==> src/rtl/datapath_run_controller.sv <==
// Execution sequencer for the single-cycle RISC-V datapath: gates per-cycle
// retirement, drives datapath reset, and reports stop cause and retire count.
module datapath_run_controller #(
  parameter int unsigned PC_WIDTH    = 32,
  parameter int unsigned COUNT_WIDTH = 16,
  parameter logic [31:0] HALT_INSTR  = 32'h00000000
) (
  input  logic                   clock,
  input  logic                   reset,
  input  logic                   cmd_valid,
  output logic                   cmd_ready,
  input  logic [1:0]             cmd_op,
  input  logic [COUNT_WIDTH-1:0] step_count,
  input  logic                   bp_enable,
  input  logic [PC_WIDTH-1:0]    bp_addr,
  input  logic [PC_WIDTH-1:0]    pc,
  input  logic [31:0]            instruction,
  output logic                   dp_enable,
  output logic                   dp_reset,
  output logic [1:0]             state,
  output logic [COUNT_WIDTH-1:0] cycles_retired,
  output logic [1:0]             halt_cause,
  output logic                   done
);

  localparam logic [1:0] ST_INIT = 2'b00;
  localparam logic [1:0] ST_IDLE = 2'b01;
  localparam logic [1:0] ST_RUN  = 2'b10;
  localparam logic [1:0] ST_STEP = 2'b11;

  localparam logic [1:0] OP_RESTART = 2'b00;
  localparam logic [1:0] OP_RUN     = 2'b01;
  localparam logic [1:0] OP_STEP    = 2'b10;
  localparam logic [1:0] OP_HALT    = 2'b11;

  localparam logic [1:0] CAUSE_HOST  = 2'd0;
  localparam logic [1:0] CAUSE_STEPS = 2'd1;
  localparam logic [1:0] CAUSE_HALT  = 2'd2;
  localparam logic [1:0] CAUSE_BP    = 2'd3;

  logic [1:0]             state_q;
  logic                   first_q;
  logic [COUNT_WIDTH-1:0] remaining_q;
  logic [COUNT_WIDTH-1:0] count_q;
  logic [1:0]             cause_q;
  logic                   done_q;

  logic       active;
  logic       accept;
  logic       hi;
  logic       bp;
  logic       host_halt;
  logic       steps_out;
  logic       stop;
  logic       zero_step;
  logic [1:0] stop_cause;

  assign state          = state_q;
  assign cycles_retired = count_q;
  assign halt_cause     = cause_q;
  assign done           = done_q;

  always_comb begin
    active    = (state_q == ST_RUN) || (state_q == ST_STEP);
    cmd_ready = (state_q != ST_INIT);
    dp_reset  = (state_q == ST_INIT);
    accept    = cmd_valid & cmd_ready;
    hi        = (instruction == HALT_INSTR);
    // first suppresses the breakpoint so a resume can leave a breakpoint PC
    bp        = bp_enable & (pc == bp_addr) & ~first_q;
    dp_enable = active & ~hi & ~bp;
    // a host halt leaves dp_enable alone: the current instruction still retires
    host_halt = active & accept & (cmd_op == OP_HALT);
    steps_out = (state_q == ST_STEP) & (remaining_q == COUNT_WIDTH'(1)) & dp_enable;
    stop      = active & (hi | bp | host_halt | steps_out);
    zero_step = (state_q == ST_IDLE) & accept & (cmd_op == OP_STEP) &
                (step_count == '0);

    if (hi)             stop_cause = CAUSE_HALT;
    else if (bp)        stop_cause = CAUSE_BP;
    else if (host_halt) stop_cause = CAUSE_HOST;
    else                stop_cause = CAUSE_STEPS;
  end

  always_ff @(posedge clock or negedge reset) begin
    if (!reset) begin
      state_q     <= ST_INIT;
      first_q     <= 1'b0;
      remaining_q <= '0;
      count_q     <= '0;
      cause_q     <= CAUSE_HOST;
      done_q      <= 1'b0;
    end else begin
      done_q <= stop | zero_step;
      if (zero_step)
        cause_q <= CAUSE_STEPS;
      else if (stop)
        cause_q <= stop_cause;

      if (dp_enable && (count_q != '1))
        count_q <= count_q + COUNT_WIDTH'(1);

      case (state_q)
        ST_INIT: state_q <= ST_IDLE;
        ST_IDLE: begin
          if (accept) begin
            case (cmd_op)
              OP_RESTART: begin
                state_q <= ST_INIT;
                count_q <= '0;
              end
              OP_RUN: begin
                state_q <= ST_RUN;
                first_q <= 1'b1;
              end
              OP_STEP: begin
                if (step_count != '0) begin
                  state_q     <= ST_STEP;
                  remaining_q <= step_count;
                  first_q     <= 1'b1;
                end
              end
              default: ;
            endcase
          end
        end
        default: begin
          first_q <= 1'b0;
          if ((state_q == ST_STEP) && dp_enable)
            remaining_q <= remaining_q - COUNT_WIDTH'(1);
          if (stop)
            state_q <= ST_IDLE;
        end
      endcase
    end
  end

endmodule

==> config.mk <==
export PLATFORM = asap7
export DESIGN_NAME = datapath_run_controller
export DESIGN_NICKNAME = d
export VERILOG_FILES = /design/src/rtl/datapath_run_controller.sv
export SDC_FILE = /design/constraint.sdc
export NUM_CORES = 1
export LEC_CHECK = 0
export CORE_ASPECT_RATIO = 1.5
export CORE_MARGIN = 1
export CORE_UTILIZATION = 45
export CORNER = TC
export CTS_CLUSTER_DIAMETER = 15
export DETAILED_ROUTE_END_ITERATION = 16
export DONT_BUFFER_PORTS = 1
export PLACE_DENSITY = 0.68
export REMOVE_ABC_BUFFERS = 1
export SETUP_SLACK_MARGIN = 15.0
export SYNTH_ARGS = -nofsm -noshare
export SYNTH_HDL_FRONTEND = slang
export SYNTH_SLANG_ARGS = --single-unit
==> constraint.sdc <==
# times in ps, capacitances in fF
create_clock -name clock -period 550 [get_ports clock]
set_clock_uncertainty 5 [all_clocks]
set_input_delay 110 -clock clock [delete_from_list [all_inputs] [get_ports clock]]
set_output_delay 110 -clock clock [all_outputs]
set_load 2 [all_outputs]
==> run_results.csv, run 1 <==
group,metric,value,unit
sta,hold_viol_final,0,
clocking,numCtsBuffers,5,
sta,fin_setup_tns,0,ps
clocking,cts_setup_buffers,0,
layout,diodes,0,
sta,timing.final.crit_share,0.7974,
yosys,ys_seq_elements,38,
route,drt-total-wl,1.245,mm
place,port_buffers,0,
yosys,syn_area,50.52,um2
worst_setup_path,crit_chain,"XNOR2x1, AND4x1, AND5x1, AND4x2, AO211x2, INVx3",
yosys,syn_area_per_cell,0.1263,um2
yosys,synth_most_common_cell,"INVx1",
worst_setup_path,start_kind,"input port",
sta,finalMaxSlewViolations,0,
yosys,ys_top_cells_by_count,"INVx1 (71), DFFASRHQNx1 (38), AND3x1 (28)",
sta,worst_hold_slack,22.10,ps
worst_setup_path,cp_top_family,"simple AND/OR/NAND/NOR gates",
clocking,htree_num_levels,2,
worst_setup_path,critPathCaptureType,"primary output",
clocking,clk_latency,56,ps
yosys,ys_async_sr_fraction,1.000,
route,routedWlPerCell,2.353,um
layout,num-nets-final,553,
global_route,grt_pass1_vias,3984,
layout,utilization,0.5046,
power_and_ir_drop,net-switching-power,0.2095,mW
route,drtAntennaViolNets,0,
route,drc,0,
yosys,yosys.area.top_type,"DFFASRHQNx1",
worst_setup_path,critPathMaxFanout,11,
worst_setup_path,required,435,ps
clocking,cts-root-to-sink-buffers,2,
yosys,synth.top_cells.by_area,"DFFASRHQNx1 (29%), INVx1 (6.1%), AND3x1 (4.8%), OR4x1 (4.4%), AOI22x1 (4.3%)",
worst_setup_path,crit_buf_inv,1,
power_and_ir_drop,power.leakage,35.43,nW
clocking,hold_buffers,0,
route,num_vias,4127,
sta,clock.fmax,2280,MHz
worst_setup_path,crit_type,"in -> out",
sta,setup_viol,0,
global_route,grt_max_degree,39,
sta,max-slew-margin-rel,0.5896,
yosys,synth_top_area_share,0.2851,
run,cap_violations,0,
global_route,grt_use_total,0.09318,
place,post-place-ws,113.4,ps
global_route,grt_pass1_wl,1.924,mm
place,post-dp-hpwl,1.018,mm
die,ios,142,
route,viasPerCell,7.802,
yosys,synth_seq_area_share,0.2851,
global_route,overflow,0,
route,wl_m4,158,um
route,dr.pass1.iters,4,
power_and_ir_drop,p_clk_frac,0.122,
route,wl_m2,358,um
die,die_x,10.65,um
die,num_rows,47,
clocking,cts.repair.resized,0,
die,dieHeight,14.98,um
yosys,ys.warnings.count,1,
power_and_ir_drop,seqPwrFrac,0.324,
die,coreArea,109.0,um2
power_and_ir_drop,swShare,0.4358,
worst_setup_path,cp.arrival,324,ps
clocking,clk_pin_slew,23,ps
route,routed.top_layer,"M5",
worst_setup_path,critPathSlowestCell,"AND4x2",
sta,finalWorstSetupSlack,111.4,ps
route,dr.first_iter.drc_count,84,
sta,fin_crit,438.6,ps
die,start_util,0.4637,
hold_path,hold_path_class,"in -> async",
power_and_ir_drop,power.total,0.4808,mW
clocking,clockRootBuffer,"BUFx4",
place,routabilityCongestion,0.6135,
status,outcome,"completed",
yosys,synthFlopType,"DFFASRHQNx1",
power_and_ir_drop,p_comb_frac,0.554,
layout,area_growth,8.831,%
worst_setup_path,worst_path_largest_cell_delay,46,ps
layout,drive_gt1_frac,0.2115,
die,die_area,159.5,um2
power_and_ir_drop,p_int,0.2713,mW
yosys,yosysUniqueCellTypes,46,
clocking,clock_sinks,38,
power_and_ir_drop,ir_drop,2334,uV
sta,worstMarginPinSlew,131.3,ps
power_and_ir_drop,p_per_area,8746,nW/um2
clocking,cts_tree,"done",
yosys,syn_inst,400,
sta,rsz0062_at_grt,"no",
route,m3WireLength,585,um
[through the flow]
step | cells | instance area, um2
2_1_floorplan | 424 | 50.97
3_3_place_gp | 522 | 54.06
3_5_place_dp | 522 | 54.06
4_1_cts | 529 | 54.98
5_1_grt | 529 | 54.98
6_report | 529 | 54.98
[flip-flops by register name (all words and copies together), names as in the netlist]
register        cells
first_q             1
halt_cause          2
done                1
cycles_retired     16
remaining_q        16
state               2
[cells by family after synthesis]
logic type                synth area share
other                            0.0008658
buffers and inverters              0.08716
AOI/OAI and AO/OA                   0.2958
DFF                                 0.2851
xor gates and xnor gates           0.07100
and+or+nand+nor                     0.2600
[cell type report]
cell class | instances | area [um2]
timing repair buffer | 4 | 0.3499
inverter | 73 | 3.237
tie | 38 | 1.662
clock buffer | 7 | 0.9185
sequential | 38 | 14.41
multi-input combinational | 275 | 31.67
fill | 626 | 53.98
tap | 94 | 2.741
[routing by layer]
metal	track usage	vias to the layer above
M1	-	1486
M2	0.1809	2180
M3	0.1823	343
M4	0.03833	118
M5	0.05666	0
M6	0	0
M7	0	-
[layout by cell type, fill, tap and decap left out, types with 4 or more instances in the layout]
cell type / synthesis / final
AO22x1: 13 / 13
TIEHIx1: 1 / 38
AND4x1: 14 / 14
AOI21x1: 13 / 13
BUFx3: 2 / 4
OR3x1: 13 / 13
NOR2x1: 8 / 8
AOI22x1: 15 / 15
OR2x2: 6 / 6
XNOR2x1: 4 / 4
AND3x1: 28 / 28
BUFx4: 0 / 5
XOR2x2: 6 / 6
OA21x2: 10 / 10
NAND2x1: 15 / 15
XNOR2x2: 12 / 12
AND2x2: 14 / 14
DFFASRHQNx1: 38 / 38
OR5x1: 4 / 4
OAI22x1: 11 / 11
AO21x1: 18 / 18
INVx1: 71 / 71
OR4x1: 22 / 22
OA211x2: 11 / 11
OAI21x1: 5 / 5
[power by group through the flow]
stage / Combinational, mW / Sequential (mW) / Clock [mW]
global placement: 0.262 / 0.157 / 0
detailed placement: 0.266 / 0.158 / 0
floorplan: 0.228 / 0.156 / 0
finish: 0.266 / 0.156 / 0.0585
global route: 0.279 / 0.159 / 0.0612
CTS: 0.266 / 0.156 / 0.0591
[path summary, 6_finish.rpt]
kind / cells after the start / from / endpoint / slack (ps)
max in group asynchronous: 0 / reset / remaining_q[4] / 502
worst min-delay path: 0 / reset / cycles_retired[0] / 22
worst max-delay path: 6 / bp_addr[12] / dp_enable / 111
worst max register to register: 8 / state[0] / remaining_q[6] / 171
worst min register to register: 1 / remaining_q[12] / remaining_q[12] / 53
min in group clock: 2 / step_count[9] / remaining_q[9] / 49
Note: power is estimated with default switching activity, not from simulation.
==> inputs of run 2 (changes only) <==
--- a/config.mk
+++ b/config.mk
@@ -12,7 +12,7 @@
 export CTS_CLUSTER_DIAMETER = 15
 export DETAILED_ROUTE_END_ITERATION = 16
 export DONT_BUFFER_PORTS = 1
-export PLACE_DENSITY = 0.68
+export PLACE_DENSITY = 0.7
 export REMOVE_ABC_BUFFERS = 1
 export SETUP_SLACK_MARGIN = 15.0
 export SYNTH_ARGS = -nofsm -noshare
==> constraint.sdc (replaced) <==
# times in ps, capacitances in fF
create_clock -name clock -period 395 [get_ports clock]
set_clock_uncertainty 5 [all_clocks]
set_input_delay 79 -clock clock [delete_from_list [all_inputs] [get_ports clock]]
set_output_delay 79 -clock clock [all_outputs]
set_load 2 [all_outputs]
==> run_results.csv, run 2 (synthesis gave the netlist of run 1 again) <==
group,metric,value,unit
status,outcome,"completed",
global_route,overflow,0,
sta,setup_viol,0,
route,wl_m4,155,um
layout,final_common_cell,"INVx1",
sta,timing.final.crit_share,0.9471,
worst_setup_path,startpoint,"first_q",
die,die_x,10.65,um
sta,worst_hold_slack,16.62,ps
global_route,grt_pass1_wl,1.886,mm
worst_setup_path,critPathSlowestCell,"DFFASRHQNx1",
route,routedWlPerCell,2.278,um
hold_path,min_from,"step_count[9]",
die,num_rows,47,
worst_setup_path,start_kind,"flop",
route,viasPerCell,7.689,
clocking,numCtsBuffers,5,
layout,stdcell_area,55.68,um2
clocking,cts_tree,"done",
sta,finalMaxSlewViolations,0,
sta,hold_viol_final,0,
clocking,clock_sinks,38,
clocking,clk_latency,57,ps
sta,rsz0062_at_grt,"no",
worst_setup_path,cp.arrival,290,ps
power_and_ir_drop,p_per_area,11860,nW/um2
die,die_area,159.5,um2
die,dieHeight,14.98,um
place,post-dp-hpwl,1.013,mm
worst_setup_path,required,311,ps
worst_setup_path,critPathMaxFanout,11,
clocking,cts-root-to-sink-buffers,2,
worst_setup_path,crit_chain,"NAND2x1, AOI21x1, AND5x1, AND4x2, AO211x2, INVx3",
die,coreArea,109.0,um2
layout,drive_gt1_frac,0.2309,
place,routabilityCongestion,0.5864,
layout,mostFrequentLayoutCells,"INVx1 (71), DFFASRHQNx1 (38), TIEHIx1 (38)",
worst_setup_path,cp_top_family,"simple AND/OR/NAND/NOR gates",
route,dr.first_iter.drc_count,112,
layout,diodes,0,
global_route,grt_use_total,0.09111,
worst_setup_path,r2r_start,"cycles_retired[4]",
power_and_ir_drop,ir_drop,3532,uV
route,wl_m2,350,um
sta,max-slew-margin-rel,0.4787,
layout,num-nets-final,563,
power_and_ir_drop,power.total,0.6604,mW
worst_setup_path,crit_buf_inv,1,
route,drt-total-wl,1.230,mm
hold_path,hold_path_class,"in -> reg",
worst_setup_path,worst_path_largest_cell_delay,65,ps
place,port_buffers,0,
global_route,grt_pass1_vias,4042,
clocking,htree_num_levels,2,
worst_setup_path,crit_type,"reg -> out",
route,drc,0,
place,postPlaceCellArea,54.50,um2
worst_setup_path,critPathCaptureType,"primary output",
sta,worstMarginPinSlew,166.8,ps
die,start_util,0.4637,
route,num_vias,4152,
route,drtAntennaViolNets,0,
route,m3WireLength,586,um
die,ios,142,
route,dr.pass1.iters,4,
clocking,clk_pin_slew,25,ps
clocking,clockRootBuffer,"BUFx4",
run,cap_violations,0,
sta,clock.fmax,2673,MHz
layout,area_growth,10.22,%
sta,fin_crit,374.1,ps
power_and_ir_drop,power.leakage,36.84,nW
global_route,grt_max_degree,39,
## run 2: layout make-up
class,instances,area [um2]
multi-input cells,275,31.67
tie cells,38,1.662
flip-flops and latches,38,14.41
inverters,73,3.237
well taps,94,2.741
fillers,595,53.28
clock inverters,3,0.2479
clock buffers,5,0.5103
repair buffers,14,1.210
## run 2: final timing paths
| check | endpoint | slack [ps] | cells after the start |
|---|---|---|---|
| worst max-delay path | dp_enable | 21 | 6 |
| max in group asynchronous | done | 305 | 1 |
| min in group asynchronous | cycles_retired[1] | 44 | 1 |
| worst max register to register | cycles_retired[9] | 50 | 7 |
| worst min register to register | remaining_q[12] | 53 | 1 |
| worst min-delay path | remaining_q[9] | 17 | 2 |
## run 2: power breakdown
part / total [mW] / switching, mW / internal, mW
sequential: 0.220 / 0.0565 / 0.164
clock: 0.0683 / 0.0419 / 0.0264
combinational: 0.372 / 0.198 / 0.174
## run 2: per-stage QoR
step | std cells | setup slack, ps | util | setup TNS [ps]
4_1_cts | 537 | 15.40 | 0.5086 | 0
2_1_floorplan | 424 | -36.42 | - | -131.4
3_3_place_gp | 527 | 32.83 | 0.5002 | 0
3_5_place_dp | 527 | 31.87 | 0.5002 | 0
5_1_grt | 540 | 15.15 | 0.5110 | 0
6_report | 540 | 20.90 | 0.5110 | 0
## run 2: per-layer routing
metal  up-vias  share of wire  track usage
M1        1509              -            -
M2        2197           0.28       0.1671
M3         328           0.48       0.1855
M4         118           0.13      0.04039
M5           0           0.11      0.05334
M6           0              0            0
M7           -              0            0
## run 2: repair_timing
action	in CTS	in global routing
setup buffers	1	3
endpoints found under the hold margin	38	0
hold buffers	1	0
gates resized for setup	0	0
setup endpoints to repair	1	1
==> inputs of run 3 (changes only) <==
--- a/config.mk
+++ b/config.mk
@@ -7,12 +7,12 @@
 export LEC_CHECK = 0
 export CORE_ASPECT_RATIO = 1.5
 export CORE_MARGIN = 1
-export CORE_UTILIZATION = 45
+export CORE_UTILIZATION = 58
 export CORNER = TC
 export CTS_CLUSTER_DIAMETER = 15
 export DETAILED_ROUTE_END_ITERATION = 16
 export DONT_BUFFER_PORTS = 1
-export PLACE_DENSITY = 0.7
+export PLACE_DENSITY = 0.85
 export REMOVE_ABC_BUFFERS = 1
 export SETUP_SLACK_MARGIN = 15.0
 export SYNTH_ARGS = -nofsm -noshare
==> run_results.csv, run 3 (synthesis gave the netlist of run 1 again) <==
group,metric,value,unit
status,outcome,"completed",
power_and_ir_drop,power.total,0.6735,mW
worst_setup_path,critPathSlowestCell,"DFFASRHQNx1",
layout,drive_gt1_frac,0.2344,
layout,instances_no_fill,532,
layout,mostFrequentLayoutCells,"INVx1 (71), DFFASRHQNx1 (38), TIEHIx1 (38)",
sta,hold_viol_final,0,
layout,regArea,14.41,um2
hold_path,hold_path_class,"in -> reg",
sta,fin_crit,372.7,ps
global_route,grt_max_degree,39,
clocking,numCtsBuffers,5,
die,die_x,9.620,um
global_route,overflow,0,
die,num_rows,42,
route,routedWlPerCell,2.286,um
route,num_vias,4180,
sta,rsz0062_at_grt,"no",
power_and_ir_drop,ir_drop,3811,uV
sta,timing.final.crit_share,0.9435,
worst_setup_path,required,311,ps
worst_setup_path,r2r_cells,7,
layout,diodes,0,
hold_path,worst_hold_path.num_cells,2,
clocking,clockRootBuffer,"BUFx4",
worst_setup_path,rr_endpoint,"cycles_retired[9]",
place,routabilityCongestion,0.5904,
worst_setup_path,cp.arrival,289,ps
layout,fill_cells,482,
route,viasPerCell,7.857,
route,drt-total-wl,1.216,mm
worst_setup_path,critPathCaptureType,"primary output",
sta,finalMaxSlewViolations,0,
layout,multi_input_area,31.67,um2
clocking,clk_latency,58,ps
global_route,grt_use_total,0.1122,
power_and_ir_drop,power.leakage,37.06,nW
sta,clock.fmax,2683,MHz
sta,max-slew-margin-rel,0.4891,
clocking,clk_pin_slew,25,ps
place,post-dp-hpwl,999.5,um
sta,worst_hold_slack,17.46,ps
route,dr.first_iter.drc_count,97,
layout,utilization,0.6486,
hold_path,whs_endpoint,"remaining_q[4]",
route,drtAntennaViolNets,0,
die,start_util,0.5893,
clocking,cts-root-to-sink-buffers,2,
run,cap_violations,0,
worst_setup_path,worst_path_largest_cell_delay,65,ps
layout,area_growth,10.07,%
worst_setup_path,crit_type,"reg -> out",
place,place_inst,517,
place,post-place-ws,25.97,ps
sta,fin_setup_tns,0,ps
route,drc,0,
worst_setup_path,critPathMaxFanout,6,
clocking,clock_sinks,38,
layout,num-nets-final,565,
route,dr.pass1.iters,4,
worst_setup_path,startpoint,"first_q",
worst_setup_path,rrSetupSlack,41,ps
die,ios,142,
worst_setup_path,crit_chain,"NAND2x1, AOI21x1, AND5x1, AND4x2, AO211x2, INVx4",
worst_setup_path,start_kind,"flop",
die,coreArea,85.73,um2
sta,setup_viol,0,
sta,worstMarginPinSlew,163.5,ps
place,postPlaceCellArea,54.27,um2
clocking,htree_num_levels,2,
global_route,grt_pass1_wl,1.897,mm
die,dieHeight,13.43,um
layout,final_common_cell,"INVx1",
die,die_area,129.2,um2
power_and_ir_drop,p_per_area,12110,nW/um2
worst_setup_path,r2r_start,"cycles_retired[12]",
layout,stdcell_area,55.61,um2
clocking,cts_tree,"done",
global_route,grt_pass1_vias,4137,
hold_path,min_from,"step_count[4]",
place,port_buffers,0,
sta,finalWorstSetupSlack,22.33,ps
==> run 3: what timing repair did <==
| action | in CTS | in global routing |
|---|---|---|
| endpoints found under the hold margin | 38 | 0 |
| setup buffers | 1 | 4 |
| gates resized for setup | 0 | 1 |
| cloned | 0 | 1 |
| hold buffers | 1 | 0 |
| endpoints found under the setup margin | 1 | 1 |
| pin swaps | 0 | 1 |
==> run 3: metal layers <==
layer	routed length [um]	GRT usage	vias up
M3	623	0.2469	355
M4	154	0.04920	128
M1	-	-	1511
M5	106	0.04297	0
M2	331	0.2061	2186
M6	0	0	0
M7	0	0	-
==> run 3: cell type report <==
class / instances / area share
Tie cell: 38 / 0.02989
Tap cell: 84 / 0.04405
Timing Repair Buffer: 15 / 0.02438
Inverter: 73 / 0.05847
Clock inverter: 3 / 0.004457
Clock buffer: 5 / 0.009177
Multi-Input combinational cell: 275 / 0.5695
Sequential cell: 38 / 0.2590
Timing Repair inverter: 1 / 0.001049
==> run 3: worst max-delay path by stage <==
stage	cells after the start	slack (ps)	to
after floorplan	5	-36	remaining_q[15]
after global placement	6	27	halt_cause[1]
after detailed placement	6	26	halt_cause[1]
after CTS	6	15	dp_enable
after global routing	6	13	dp_enable
final	6	22	dp_enable
==> run 3: where the power goes <==
part           internal, mW  total (mW)  leakage [nW]  switching (mW)
registers             0.164       0.220          6.24          0.0558
clock network        0.0265      0.0695         0.878          0.0430
logic                 0.180       0.384          29.9           0.204
total                 0.371       0.674          37.1           0.303
==> run 3: critical path, delay by kind of cell, from the launching register on <==
| kind | cells | cell delay, ps |
|---|---|---|
| AO/OA/AOI/OAI | 2 | 53 |
| AND/OR/NAND/NOR | 3 | 97 |
| buffers and inverters | 1 | 14 |
| flip-flops | 1 | 65 |
